**src/rtl/dcache_pkg.sv**
```systemverilog
// Shared types and helpers for the data-cache refill/store engine.
package dcache_pkg;

  typedef enum logic [2:0] {
    IDLE,
    REQ,
    WAIT,
    FILL,
    DONE
  } state_t;

  // req_size[1:0] encodings; req_size[SZ_UNS] selects zero-extension on loads
  localparam logic [1:0] SZ_B = 2'd0;
  localparam logic [1:0] SZ_H = 2'd1;
  localparam logic [1:0] SZ_W = 2'd2;
  localparam logic [1:0] SZ_D = 2'd3;
  localparam int         SZ_UNS = 2;

  // Byte lanes covered by an access of the given size, before offset shift
  function automatic logic [7:0] size_mask(input logic [2:0] size);
    size_mask = {{4{size[1] & size[0]}}, {2{size[1]}}, size[1] | size[0], 1'b1};
  endfunction

  // Sign/zero-extend an LSB-aligned load value to 64 bits
  function automatic logic [63:0] extend(input logic [63:0] tmp, input logic [2:0] size);
    logic sgn;
    sgn = ~size[SZ_UNS];
    case (size[1:0])
      SZ_B:    extend = {{56{sgn & tmp[7]}}, tmp[7:0]};
      SZ_H:    extend = {{48{sgn & tmp[15]}}, tmp[15:0]};
      SZ_W:    extend = {{32{sgn & tmp[31]}}, tmp[31:0]};
      SZ_D:    extend = tmp;
      default: extend = tmp;
    endcase
  endfunction

endpackage

```
**src/rtl/dcache_refill_if.sv**
```systemverilog
// System bus seen by the refill engine: one request channel, one response strobe.
interface dcache_refill_if #(
  parameter int ADDR_W = 64
);
  logic              req_valid;
  logic              req_ready;
  logic [ADDR_W-1:0] req_addr;
  logic              req_write;
  logic [63:0]       req_wdata;
  logic [7:0]        req_wstrb;
  logic              rsp_valid;
  logic [63:0]       rsp_data;
  logic              rsp_err;

  modport master (
    output req_valid, req_addr, req_write, req_wdata, req_wstrb,
    input  req_ready, rsp_valid, rsp_data, rsp_err
  );

  modport slave (
    input  req_valid, req_addr, req_write, req_wdata, req_wstrb,
    output req_ready, rsp_valid, rsp_data, rsp_err
  );
endinterface

```
**src/rtl/dcache_extend.sv**
```systemverilog
// Shift an aligned 64-bit word down to the access offset and extend it.
// Shared with the cache read-hit path.
module dcache_extend
  import dcache_pkg::*;
(
  input  logic [63:0] data,
  input  logic [2:0]  offset,
  input  logic [2:0]  size,
  output logic [63:0] result
);

  logic [63:0] shifted;

  // Byte-lane shift then extension by size/unsigned bit
  always_comb begin
    shifted = data >> {offset, 3'b000};
    result  = extend(shifted, size);
  end

endmodule

```
**src/rtl/dcache_refill.sv**
```systemverilog
// Memory-side miss/store engine for the direct-mapped data cache.
//
//  state | meaning
//  IDLE  | waiting for a pipeline request
//  REQ   | bus request presented, fields held until ready
//  WAIT  | request accepted, waiting for the response strobe
//  FILL  | one-cycle cache update (fill on load, invalidate on store)
//  DONE  | one-cycle completion pulse, stall already released
module dcache_refill
  import dcache_pkg::*;
#(
  parameter int TIMEOUT_CYCLES = 256,
  parameter int ADDR_W         = 64
) (
  input  logic              clk,
  input  logic              rst_n,
  input  logic              flush,
  input  logic              req_valid,
  input  logic              req_load,
  input  logic [ADDR_W-1:0] req_addr,
  input  logic [2:0]        req_size,
  input  logic [7:0]        req_mask,
  input  logic [63:0]       req_wdata,
  output logic              stall,
  output logic              done,
  output logic              err,
  output logic [63:0]       rdata,
  dcache_refill_if.master   bus,
  output logic              update,
  output logic              update_load,
  output logic [63:0]       update_data
);

  // Down-counter loaded with TIMEOUT_CYCLES-1 so that terminal count (0)
  // lands on the last allowed REQ/WAIT cycle.
  localparam int TMR_W = (TIMEOUT_CYCLES > 1) ? $clog2(TIMEOUT_CYCLES) : 1;
  localparam logic [TMR_W-1:0] TMR_LOAD =
    (TIMEOUT_CYCLES > 0) ? TMR_W'(TIMEOUT_CYCLES - 1) : '0;

  state_t            state;
  logic              load_q;
  logic [2:0]        offset_q;
  logic [2:0]        size_q;
  logic [63:0]       rsp_q;
  logic              flush_seen;
  logic [TMR_W-1:0]  tmr;
  logic              stall_q;
  logic              done_q;
  logic              err_q;
  logic [63:0]       rdata_q;
  logic              update_q;
  logic              update_load_q;
  logic [63:0]       update_data_q;
  logic              breq_valid_q;
  logic [ADDR_W-1:0] breq_addr_q;
  logic              breq_write_q;
  logic [63:0]       breq_wdata_q;
  logic [7:0]        breq_wstrb_q;
  logic [63:0]       ext_data;
  logic              timed_out;

  dcache_extend u_extend (
    .data   (rsp_q),
    .offset (offset_q),
    .size   (size_q),
    .result (ext_data)
  );

  assign timed_out = (TIMEOUT_CYCLES != 0) && (tmr == '0);

  // Transaction sequencer; every output below is registered here
  always_ff @(posedge clk or negedge rst_n) begin
    if (!rst_n) begin
      state         <= IDLE;
      load_q        <= 1'b0;
      offset_q      <= '0;
      size_q        <= '0;
      rsp_q         <= '0;
      flush_seen    <= 1'b0;
      tmr           <= '0;
      stall_q       <= 1'b0;
      done_q        <= 1'b0;
      err_q         <= 1'b0;
      rdata_q       <= '0;
      update_q      <= 1'b0;
      update_load_q <= 1'b0;
      update_data_q <= '0;
      breq_valid_q  <= 1'b0;
      breq_addr_q   <= '0;
      breq_write_q  <= 1'b0;
      breq_wdata_q  <= '0;
      breq_wstrb_q  <= '0;
    end else begin
      done_q        <= 1'b0;
      err_q         <= 1'b0;
      rdata_q       <= '0;
      update_q      <= 1'b0;
      update_load_q <= 1'b0;
      if (state != IDLE && flush) flush_seen <= 1'b1;

      case (state)
        IDLE: begin
          if (req_valid) begin
            load_q       <= req_load;
            offset_q     <= req_addr[2:0];
            size_q       <= req_size;
            flush_seen   <= flush;
            tmr          <= TMR_LOAD;
            stall_q      <= 1'b1;
            breq_valid_q <= 1'b1;
            breq_addr_q  <= {req_addr[ADDR_W-1:3], 3'b000};
            breq_write_q <= ~req_load;
            breq_wdata_q <= req_wdata << {req_addr[2:0], 3'b000};
            breq_wstrb_q <= (req_mask & size_mask(req_size)) << req_addr[2:0];
            state        <= REQ;
          end
        end

        REQ: begin
          if (timed_out) begin
            breq_valid_q <= 1'b0;
            stall_q      <= 1'b0;
            done_q       <= 1'b1;
            err_q        <= 1'b1;
            state        <= DONE;
          end else begin
            if (tmr != '0) tmr <= tmr - 1'b1;
            if (bus.req_ready) begin
              breq_valid_q <= 1'b0;
              state        <= WAIT;
            end
          end
        end

        WAIT: begin
          if (timed_out) begin
            stall_q <= 1'b0;
            done_q  <= 1'b1;
            err_q   <= 1'b1;
            state   <= DONE;
          end else begin
            if (tmr != '0) tmr <= tmr - 1'b1;
            if (bus.rsp_valid) begin
              rsp_q <= bus.rsp_data;
              if (bus.rsp_err) begin
                stall_q <= 1'b0;
                done_q  <= 1'b1;
                err_q   <= 1'b1;
                state   <= DONE;
              end else begin
                // A load fill is dropped if the cache was invalidated meanwhile;
                // a store still invalidates its line.
                update_q      <= ~(load_q & (flush_seen | flush));
                update_load_q <= load_q & ~(flush_seen | flush);
                update_data_q <= load_q ? bus.rsp_data : 64'd0;
                state         <= FILL;
              end
            end
          end
        end

        FILL: begin
          stall_q <= 1'b0;
          done_q  <= 1'b1;
          rdata_q <= load_q ? ext_data : 64'd0;
          state   <= DONE;
        end

        DONE: begin
          state <= IDLE;
        end

        default: state <= IDLE;
      endcase
    end
  end

  // Stall covers the accept cycle combinationally, then the registered hold
  assign stall = stall_q | ((state == IDLE) & req_valid);

  // A flush coinciding with the fill cycle still kills a load fill
  assign update      = update_q & ~(update_load_q & flush);
  assign update_load = update_load_q & ~flush;
  assign update_data = update_data_q;

  assign done  = done_q;
  assign err   = err_q;
  assign rdata = rdata_q;

  assign bus.req_valid = breq_valid_q;
  assign bus.req_addr  = breq_addr_q;
  assign bus.req_write = breq_write_q;
  assign bus.req_wdata = breq_wdata_q;
  assign bus.req_wstrb = breq_wstrb_q;

endmodule

```
**src/flat_wrapper.sv**
```systemverilog
// flat-port wrapper written by rule: the top's interface ports become plain ports
module dcache_refill_flat import dcache_pkg::*;
#(
  parameter int TIMEOUT_CYCLES = 256,
  parameter int ADDR_W         = 64
)
  (clk, rst_n, flush, req_valid, req_load, req_addr, req_size, req_mask, req_wdata, stall, done, err, rdata, update, update_load, update_data, bus_req_valid, bus_req_addr, bus_req_write, bus_req_wdata, bus_req_wstrb, bus_req_ready, bus_rsp_valid, bus_rsp_data, bus_rsp_err);
  dcache_refill_if #(.ADDR_W(ADDR_W)) bus_i ();
  input  logic clk;
  input  logic rst_n;
  input  logic flush;
  input  logic req_valid;
  input  logic req_load;
  input  logic [ADDR_W-1:0] req_addr;
  input  logic [2:0] req_size;
  input  logic [7:0] req_mask;
  input  logic [63:0] req_wdata;
  output logic stall;
  output logic done;
  output logic err;
  output logic [63:0] rdata;
  output logic update;
  output logic update_load;
  output logic [63:0] update_data;
  output wire logic [$bits(bus_i.req_valid)-1:0] bus_req_valid;
  output wire logic [$bits(bus_i.req_addr)-1:0] bus_req_addr;
  output wire logic [$bits(bus_i.req_write)-1:0] bus_req_write;
  output wire logic [$bits(bus_i.req_wdata)-1:0] bus_req_wdata;
  output wire logic [$bits(bus_i.req_wstrb)-1:0] bus_req_wstrb;
  input wire logic [$bits(bus_i.req_ready)-1:0] bus_req_ready;
  input wire logic [$bits(bus_i.rsp_valid)-1:0] bus_rsp_valid;
  input wire logic [$bits(bus_i.rsp_data)-1:0] bus_rsp_data;
  input wire logic [$bits(bus_i.rsp_err)-1:0] bus_rsp_err;
  assign bus_req_valid = bus_i.req_valid;
  assign bus_req_addr = bus_i.req_addr;
  assign bus_req_write = bus_i.req_write;
  assign bus_req_wdata = bus_i.req_wdata;
  assign bus_req_wstrb = bus_i.req_wstrb;
  assign bus_i.req_ready = bus_req_ready;
  assign bus_i.rsp_valid = bus_rsp_valid;
  assign bus_i.rsp_data = bus_rsp_data;
  assign bus_i.rsp_err = bus_rsp_err;
  dcache_refill #(.TIMEOUT_CYCLES(TIMEOUT_CYCLES), .ADDR_W(ADDR_W)) u_core (.clk(clk), .rst_n(rst_n), .flush(flush), .req_valid(req_valid), .req_load(req_load), .req_addr(req_addr), .req_size(req_size), .req_mask(req_mask), .req_wdata(req_wdata), .stall(stall), .done(done), .err(err), .rdata(rdata), .bus(bus_i), .update(update), .update_load(update_load), .update_data(update_data));
endmodule
```
**config.mk**
```make
export PLATFORM = asap7
export DESIGN_NAME = dcache_refill_flat
export DESIGN_NICKNAME = d
export VERILOG_FILES = /design/src/rtl/dcache_pkg.sv /design/src/rtl/dcache_refill_if.sv /design/src/rtl/dcache_extend.sv /design/src/rtl/dcache_refill.sv /design/src/flat_wrapper.sv
export SDC_FILE = /design/constraint.sdc
export NUM_CORES = 1
export LEC_CHECK = 0
export BUFFER_PORTS_ARGS = -buffer_cell BUFx2_ASAP7_75t_R
export CAP_MARGIN = 0
export CELL_PAD_IN_SITES_DETAIL_PLACEMENT = 1
export CELL_PAD_IN_SITES_GLOBAL_PLACEMENT = 1
export CORE_UTILIZATION = 25
export CORNER = TC
export CTS_BUF_LIST = BUFx8_ASAP7_75t_R
export CTS_CLUSTER_DIAMETER = 15
export DETAILED_ROUTE_END_ITERATION = 7
export PLACE_DENSITY = 0.63
export SLEW_MARGIN = 10
export SYNTH_ARGS = -nofsm -noshare
export SYNTH_HDL_FRONTEND = slang
export SYNTH_SLANG_ARGS = --single-unit
```
**constraint.sdc**
```tcl
# times in ps, capacitances in fF
create_clock -name clk -period 635 [get_ports clk]
set_clock_uncertainty 5 [all_clocks]
set_input_delay 63.5 -clock clk [delete_from_list [all_inputs] [get_ports clk]]
set_output_delay 63.5 -clock clk [all_outputs]
set_load 2 [all_outputs]
```
==> flow_summary.ini, run 1 <==
[timing]
max_freq_mhz = 2300
period_share_pct = 68.5
final-max-slew-violation-count = 0
slew_headroom_pct = 18.9
setup_viol = 0
worst_pin_slew_ps = 259
final.setup.tns_ps = 0
rsz0062_at_grt = false
period_minus_slack_ps = 435
hold_violations = 0

[setup_path]
path_buf_inv = 1
crit_family = simple AND/OR/NAND/NOR gates
critPathKind = flop to output pin
cp_slowest_cell = NAND2x1
worstPathMaxFanout = 16
cpMostUsedCell = NAND2x1
cp-end-kind = output pin
start_kind = flop
timing.rr.start = u_core.offset_q[2]
rrSetupSlack_ps = 205
rr_worst_depth = 7
cpPeakStageDelay_ps = 90
cp.required_ps = 567
worstPathCellList = AND3x1 -> NAND2x1 -> NAND2x1 -> BUFx2
worstPathArrival_ps = 367
r2r_end = u_core.rdata[60]

[detailed_routing]
vias = 22000
final_antenna_net_count = 0
route.m3.wl_microns = 4220
dr.pass1.iters = 4
m2_length_microns = 3500
wl_microns = 9210
detail_route.iter0.violations = 482
drc = 0
via_per_inst = 6.76
wl_m4_microns = 1040
wire_per_inst_microns = 2.83

[pwr]
pwr-share-clk_pct = 17.4
p_switching_w = 0.00131
combPwrFrac_pct = 49.6
p_per_area_nw_per_um2 = 9470
p_int_w = 0.00198
worst_ir_drop_vdd_mv = 2.50
seq_power_share_pct = 33.0
swShare_pct = 39.8
p_leak_nw = 248

[yosys]
yosysSeqAreaShare_pct = 48.6
synthTopCellsByCount = DFFASRHQNx1, INVx1, AO21x1, AND2x2, OA211x2
avgSynthCellArea_sq_um = 0.137
synth_cell_types = 37
syn_inst = 1995
synth_top_area_cell = DFFASRHQNx1
synth_top_cells_by_area = DFFASRHQNx1, AO21x1, AND2x2
synth.ff_latch_count = 351
synth_warnings = 1
synth_top_area_share_pct = 48.6
synth_ff_type = DFFASRHQNx1
yosysMostFrequentCell = DFFASRHQNx1
async_reset_ff_share_pct = 100
syn_area_sq_um = 274

[final_layout]
drive_gt1_share_pct = 41.8
area_growth_pct = 26.8
stdcell_area_sq_um = 347
nNetsFinal = 3119
n_antenna_cell = 0

[global_routing]
grt_pass1_wl_microns = 13200
grt_pass1_vias = 20600
grt_usage_pct = 8.81
grt_max_degree = 97
grt_overflow_total = 0

[placement]
place_congestion = 0.583
hpwlAfterDp_microns = 6880
io_buffers = 478
placed_area_sq_um = 324

[floorplanning]
coreArea_sq_um = 1090
ios = 482
fp-row-count = 122
die_x_microns = 35.1
fp.dieArea_sq_um = 1230
die_h_microns = 35.1
start_util_pct = 25.1

[clock_tree]
htree_levels = 2
insertion_delay_ps = 91
numCtsBuffers = 47
clk_pin_slew_worst_paths_ps = 15
ctsRootBufferMaster = BUFx8
clock-sinks = 351
cts-resized-gates = 0
cts_tree = built
postCtsSetupBuffers = 0
cts_buffer_depth = 3

[min_path]
hold_end = u_core.rsp_q[2]
min_from = bus_rsp_data[2]
holdPathStages = 3
min_path_type = primary input to flop

[flow_run]
maxCapViolCount = 0

[status]
status = completed
worst max-delay path by stage:
stage,endpoint,start,depth (start not counted)
3_3_place_gp,u_core.rdata[60],u_core.offset_q[2],7
3_5_place_dp,u_core.rdata[61],u_core.offset_q[2],7
4_1_cts,stall,u_core.state[1],4
5_1_grt,stall,u_core.state[1],4
2_1_floorplan,u_core.update_data[25],u_core.tmr[0],9
6_report,stall,u_core.state[1],4
what timing repair did:
action / 4_1_cts / 5_1_grt
endpoints found under the hold margin: 272 / 2
hold buffers: 148 / 1
endpoints found under the setup margin: 0 / 0
worst min-delay path, cell delays in order:
cell,delay [ps]
BUFx2,16
BUFx2,19
AO21x1,20
power groups by stage:
stage	combinational, W	sequential [W]	clock [W]
floorplan	0.00124	0.00106	0
global placement	0.00161	0.00110	0
detailed placement	0.00162	0.00110	0
CTS	0.00164	0.00109	0.000582
global route	0.00172	0.00110	0.000607
finish	0.00163	0.00109	0.000571
state kept, by name, indices dropped and copies added, names as in the netlist, 3 cells and up:
| name | cells |
|---|---|
| u_core.rdata | 64 |
| u_core.rsp_q | 64 |
| u_core.tmr | 8 |
| u_core.size_q | 3 |
| u_core.state | 3 |
| u_core.update_data | 64 |
| u_core.offset_q | 3 |
| u_core.bus.req_addr | 61 |
| u_core.bus.req_wstrb | 8 |
| u_core.bus.req_wdata | 64 |
kinds of logic (layout without fill, tap and decap cells):
| family | count (synthesis) | in the layout | share of synthesized area (%) |
|---|---|---|---|
| and+or+nand+nor | 514 | 514 | 16.6 |
| DFF | 351 | 351 | 48.6 |
| AOI/OAI and AO/OA | 627 | 627 | 24.3 |
| other | 2 | 354 | 0.0320 |
| xor gates and xnor gates | 6 | 6 | 0.352 |
| buffers and inverters | 495 | 1090 | 10.0 |
placed cells by master (no fill, tap or decap), types with 34 or more instances in the layout:
master and count:
DFFASRHQNx1 351, AO21x2 39, BUFx8 58, AO21x1 216
AND2x2 189, OAI22x1 34, AND3x1 90, BUFx2 626
OA21x2 108, INVx1 356, AOI21x1 45, TIEHIx1 351
OR3x1 36, NAND2x1 115, NOR2x1 54, OA211x2 140
stage by stage:
step                      power (W)  util, %  hold slack, ps  instances  setup WS [ps]
final                       0.00328     31.9            7.95       3248            200
after global routing        0.00343     31.9           0.539       3248            170
after floorplan             0.00230        -            37.3       2347            310
after CTS                   0.00331     31.8           0.337       3246            181
after global placement      0.00271     29.8            52.4       3015            220
after detailed placement    0.00272     29.8            52.7       3015            214
area by class of cell:
cell class                 instances  area (sq um)
sequential                       351           133
timing repair buffer             661          49.8
tie                              354          15.5
clock inverter                    26          1.47
tap                              306          8.92
inverter                         346          15.2
clock buffer                      57          9.97
fill                            6365           742
multi-input combinational       1147           113
routing by layer:
metal / global-route usage (%) / vias up
M1: - / 8012
M2: 19.5 / 12300
M3: 17.0 / 1279
M4: 4.22 / 330
M5: 2.63 / 4
M6: 0 / 0
M7: 0 / -
(Power assumes the default switching activity.)
==> inputs of run 2 (changes only) <==
Settings changed: PLACE_DENSITY 0.63 to 0.65.
Clock period 635 ps to 390 ps, I/O delays scaled along.
==> run 2 against run 1 <==
- routed wire length grew 6.3%
- clock-buffer cell count is 2 higher
- combinational power increased by 74%
- first-iteration DRC count grew 34%
- die area did not move
- global-route usage is 0.52 points higher
- non-clock buffer count increased by 271
- critical endpoint is now u_core.rsp_q[21]
==> flow_summary.ini, run 2 (synthesis gave the netlist of run 1 again) <==
[floorplanning]
die_x_microns = 35.1
die_h_microns = 35.1
coreArea_sq_um = 1090
fp.dieArea_sq_um = 1230
fp-row-count = 122
start_util_pct = 25.1
ios = 482

[final_layout]
mostFrequentLayoutCells = BUFx2, INVx1, DFFASRHQNx1, TIEHIx1, AO21x1
drive_gt1_share_pct = 47.0
nNetsFinal = 3391
area_growth_pct = 34.6
final_common_cell = BUFx2
n_fill_cell = 6573
n_antenna_cell = 0

[clock_tree]
htree_levels = 2
numCtsBuffers = 48
cts_buffer_depth = 3
clock-sinks = 351
clk_pin_slew_worst_paths_ps = 15
cts_tree = built
insertion_delay_ps = 93
ctsRootBufferMaster = BUFx8

[global_routing]
grt_overflow_total = 0
grt_max_degree = 82
grt_usage_pct = 9.32
grt_pass1_wl_microns = 14000
grt_pass1_vias = 22000

[setup_path]
path_buf_inv = 2
rr_worst_depth = 7
cp.depth = 7
worstPathCellList = AND4x2 -> AND3x4 -> OR5x1 -> BUFx10 -> NAND2x1 -> OA21x2 -> BUFx2
timing.rr.start = u_core.tmr[0]
start_kind = flop
critPathKind = flop to flop
r2r_end = u_core.rsp_q[21]
crit_path_end = u_core.rsp_q[21]
worstSetupStartpoint = u_core.tmr[0]
cp-end-kind = flop
crit_family = simple AND/OR/NAND/NOR gates
cp_slowest_cell = DFFASRHQNx1
worstPathArrival_ps = 443
cp.required_ps = 455
rrSetupSlack_ps = 12
cpPeakStageDelay_ps = 73
worstPathMaxFanout = 69

[detailed_routing]
wl_m4_microns = 1170
detail_route.iter0.violations = 648
final_antenna_net_count = 0
drc = 0
m2_length_microns = 3580
vias = 23600
route.m3.wl_microns = 4640
dr.pass1.iters = 4
wl_microns = 9780
wire_per_inst_microns = 2.78
via_per_inst = 6.70

[timing]
hold_violations = 0
final-max-slew-violation-count = 0
hold_ws_ps = 5.19
rsz0062_at_grt = false
period_minus_slack_ps = 378
final.setup.tns_ps = 0
slew_headroom_pct = 50.4
max_freq_mhz = 2650
worst_pin_slew_ps = 159
setup_ws_ps = 12.3
setup_viol = 0
period_share_pct = 96.9

[pwr]
p_leak_nw = 272
worst_ir_drop_vdd_mv = 4.70
p_per_area_nw_per_um2 = 15100

[placement]
dp_slack_ps = 25.7
hpwlAfterDp_microns = 7050
io_buffers = 478
place_congestion = 0.593

[min_path]
min_path_type = primary input to asynchronous set/reset pin

[flow_run]
maxCapViolCount = 0

[status]
status = completed
run 2: changes by cell type in the layout (fill, tap and decap cells not counted), sizes merged:
cell	change
BUF	+273
INV	+1
run 2: how the worst min path moves through the flow:
stage	cells after the start	startpoint	slack [ps]	end
5_1_grt	4	bus_rsp_data[18]	0.2	u_core.rsp_q[18]
4_1_cts	4	bus_rsp_data[39]	0.09	u_core.rsp_q[39]
2_1_floorplan	0	rst_n	13	u_core.bus.req_addr[10]
3_5_place_dp	1	rst_n	45	u_core.update_data[62]
6_report	4	rst_n	5	u_core.update_data[62]
3_3_place_gp	1	rst_n	45	u_core.update_data[62]
run 2: timing repair:
item | 4_1_cts | 5_1_grt
setup buffers | 0 | 4
hold endpoints to repair | 311 | 5
setup endpoints to repair | 1 | 13
pin swaps | 0 | 1
hold buffers | 386 | 5
run 2: power by group:
part | internal (W) | total, W | switching [W]
Combinational | 0.00135 | 0.00284 | 0.00150
Clock | 0.000529 | 0.000965 | 0.000436
Sequential | 0.00150 | 0.00176 | 0.000252
Total | 0.00338 | 0.00557 | 0.00218
run 2: stage by stage:
| step | util, % | instances | power (W) | cell area, sq um |
|---|---|---|---|---|
| floorplan | - | 2347 | 0.00374 | 289 |
| global placement | 30.1 | 3041 | 0.00444 | 327 |
| detailed placement | 30.1 | 3041 | 0.00445 | 327 |
| CTS | 33.8 | 3513 | 0.00558 | 368 |
| global route | 33.8 | 3522 | 0.00580 | 368 |
| finish | 33.8 | 3522 | 0.00557 | 368 |
run 2: worst min-delay path: cells and delay by family:
family | cells | cell delay, ps
buffers and inverters | 4 | 92
run 2: per-layer routing:
| layer | up-vias | GRT usage (%) | share of wire (%) |
|---|---|---|---|
| M7 | - | 0 | 0 |
| M6 | 0 | 0 | 0 |
| M5 | 6 | 2.37 | 4.0 |
| M4 | 280 | 4.23 | 12 |
| M3 | 1472 | 18.6 | 47 |
| M2 | 13300 | 20.4 | 37 |
| M1 | 8558 | - | - |
run 2: layout make-up:
class	count	area, sq um	area share, %
multi-input cells	1147	113	30.7
well taps	306	8.92	2.42
tie cells	354	15.5	4.20
flip-flops and latches	351	133	36.1
clock inverters	27	1.65	0.447
clock buffers	59	10.3	2.80
inverters	346	15.2	4.13
repair buffers	932	70.6	19.2
==> inputs of run 3 (changes only) <==
Settings changed: CAP_MARGIN 0 to 5, CORE_UTILIZATION 25 to 29, PLACE_DENSITY 0.65 to 0.71.
==> run 3 against run 2 <==
- die area fell by 13%
- sequential share of layout area grew 0.62 points
- power shrank 2.6%
- combinational power down 3%
- global-route usage up 0.77 points
- non-clock buffer count fell by 67
- largest power group unchanged
==> flow_summary.ini, run 3 (synthesis gave the netlist of run 1 again) <==
[status]
status = completed

[setup_path]
worstSetupStartpoint = u_core.tmr[1]
cp.required_ps = 464
cp-end-kind = flop
worstPathMaxFanout = 52
start_kind = flop
timing.rr.start = u_core.tmr[1]
r2r_end = u_core.rsp_q[11]
rrSetupSlack_ps = 18
critPathKind = flop to flop
crit_path_end = u_core.rsp_q[11]
rr_worst_depth = 7
worstPathArrival_ps = 446

[pwr]
worst_ir_drop_vdd_mv = 4.54
p_per_area_nw_per_um2 = 15000
p_leak_nw = 266

[clock_tree]
insertion_delay_ps = 88
postCtsSetupBuffers = 0
cts_buffer_depth = 3
ctsRootBufferMaster = BUFx8
clk_pin_slew_worst_paths_ps = 15
clock-sinks = 351
htree_levels = 2
numCtsBuffers = 45
cts_tree = built

[detailed_routing]
final_antenna_net_count = 0
dr.pass1.iters = 4
vias = 23000
wl_microns = 9190
wire_per_inst_microns = 2.68
via_per_inst = 6.71
detail_route.iter0.violations = 563
drc = 0

[timing]
slew_headroom_pct = 23.9
hold_ws_ps = 4.85
max_freq_mhz = 2690
worst_pin_slew_ps = 244
final-max-slew-violation-count = 0
setup_viol = 0
hold_violations = 0
rsz0062_at_grt = false
period_share_pct = 95.4
final.setup.tns_ps = 0
period_minus_slack_ps = 372

[final_layout]
drive_gt1_share_pct = 45.6
n_antenna_cell = 0
area_growth_pct = 32.4
final_common_cell = BUFx2
nNetsFinal = 3321
final_core_util_pct = 38.7
mostFrequentLayoutCells = BUFx2, INVx1, DFFASRHQNx1, TIEHIx1, AO21x1
stdcell_area_sq_um = 362
n_fill_cell = 5937

[global_routing]
grt_max_degree = 86
grt_pass1_vias = 21800
grt_pass1_wl_microns = 13400
grt_usage_pct = 10.1
grt_overflow_total = 0

[min_path]
min_path_type = primary input to flop

[floorplanning]
fp-row-count = 113
ios = 482
start_util_pct = 29.2
die_h_microns = 32.7
fp.dieArea_sq_um = 1070
coreArea_sq_um = 936
die_x_microns = 32.7

[placement]
place_congestion = 0.593
io_buffers = 478
hpwlAfterDp_microns = 6670
placed_area_sq_um = 327

[flow_run]
maxCapViolCount = 0
==> run 3: cell types whose count changed in the layout (fill, tap and decap cells not counted), moves of 2 or more <==
cell and delta:
BUFx6f -2, INVx4 -4, BUFx3 -8, NAND2x1 +2, INVx1 +3, BUFx8 -3
BUFx2 -59, NAND2x2 -2
==> run 3: critical path: stages (launching register included) <==
cell         delay, ps
DFFASRHQNx1         75
AND4x2              33
AND3x4              32
OR5x1               64
BUFx10              39
AND2x2              42
AO21x1              22
BUFx2               20
==> run 3: routing by layer <==
metal,track usage [%],up-vias,routed length (microns)
M1,-,8417,-
M2,21.8,12800,3250
M3,20.1,1444,4370
M4,4.82,325,1160
M5,2.77,6,401
M6,0,0,12
M7,0,-,0
==> run 3: repair_timing <==
item / CTS / global route
endpoints found under the setup margin: 0 / 4
hold endpoints to repair: 303 / 8
hold buffers: 325 / 7
==> run 3: how the worst min path moves through the flow <==
stage | startpoint | endpoint | cells past startpoint
6_report | bus_rsp_data[26] | u_core.update_data[26] | 4
3_5_place_dp | rst_n | u_core.bus.req_addr[59] | 1
2_1_floorplan | rst_n | u_core.bus.req_addr[10] | 0
4_1_cts | bus_rsp_data[30] | u_core.update_data[30] | 4
5_1_grt | bus_rsp_data[15] | u_core.rsp_q[15] | 4
3_3_place_gp | rst_n | u_core.bus.req_addr[56] | 1
==> run 3: cell type report <==
type | count | area [sq um] | share of cell area [%]
sequential | 351 | 133 | 36.7
multi-input combinational | 1147 | 113 | 31.2
timing repair buffer | 865 | 65.9 | 18.2
tie | 354 | 15.5 | 4.28
inverter | 346 | 15.2 | 4.20
clock buffer | 56 | 9.80 | 2.71
tap | 283 | 8.25 | 2.28
clock inverter | 26 | 1.40 | 0.387
==> run 3: power breakdown <==
group	switching (W)	internal, W	leakage, nW
Clock	0.000406	0.000499	14.5
Combinational	0.00148	0.00128	195
Sequential	0.000255	0.00150	56.9
==> run 3: through the flow <==
| step | worst slack (ps) | total power (W) | instances |
|---|---|---|---|
| final | 17.9 | 0.00542 | 3428 |
| after global routing | 1.75 | 0.00563 | 3428 |
| after CTS | 12.0 | 0.00543 | 3421 |
| after detailed placement | 34.1 | 0.00444 | 3014 |
| after global placement | 36.6 | 0.00443 | 3014 |
| after floorplan | 64.9 | 0.00374 | 2347 |
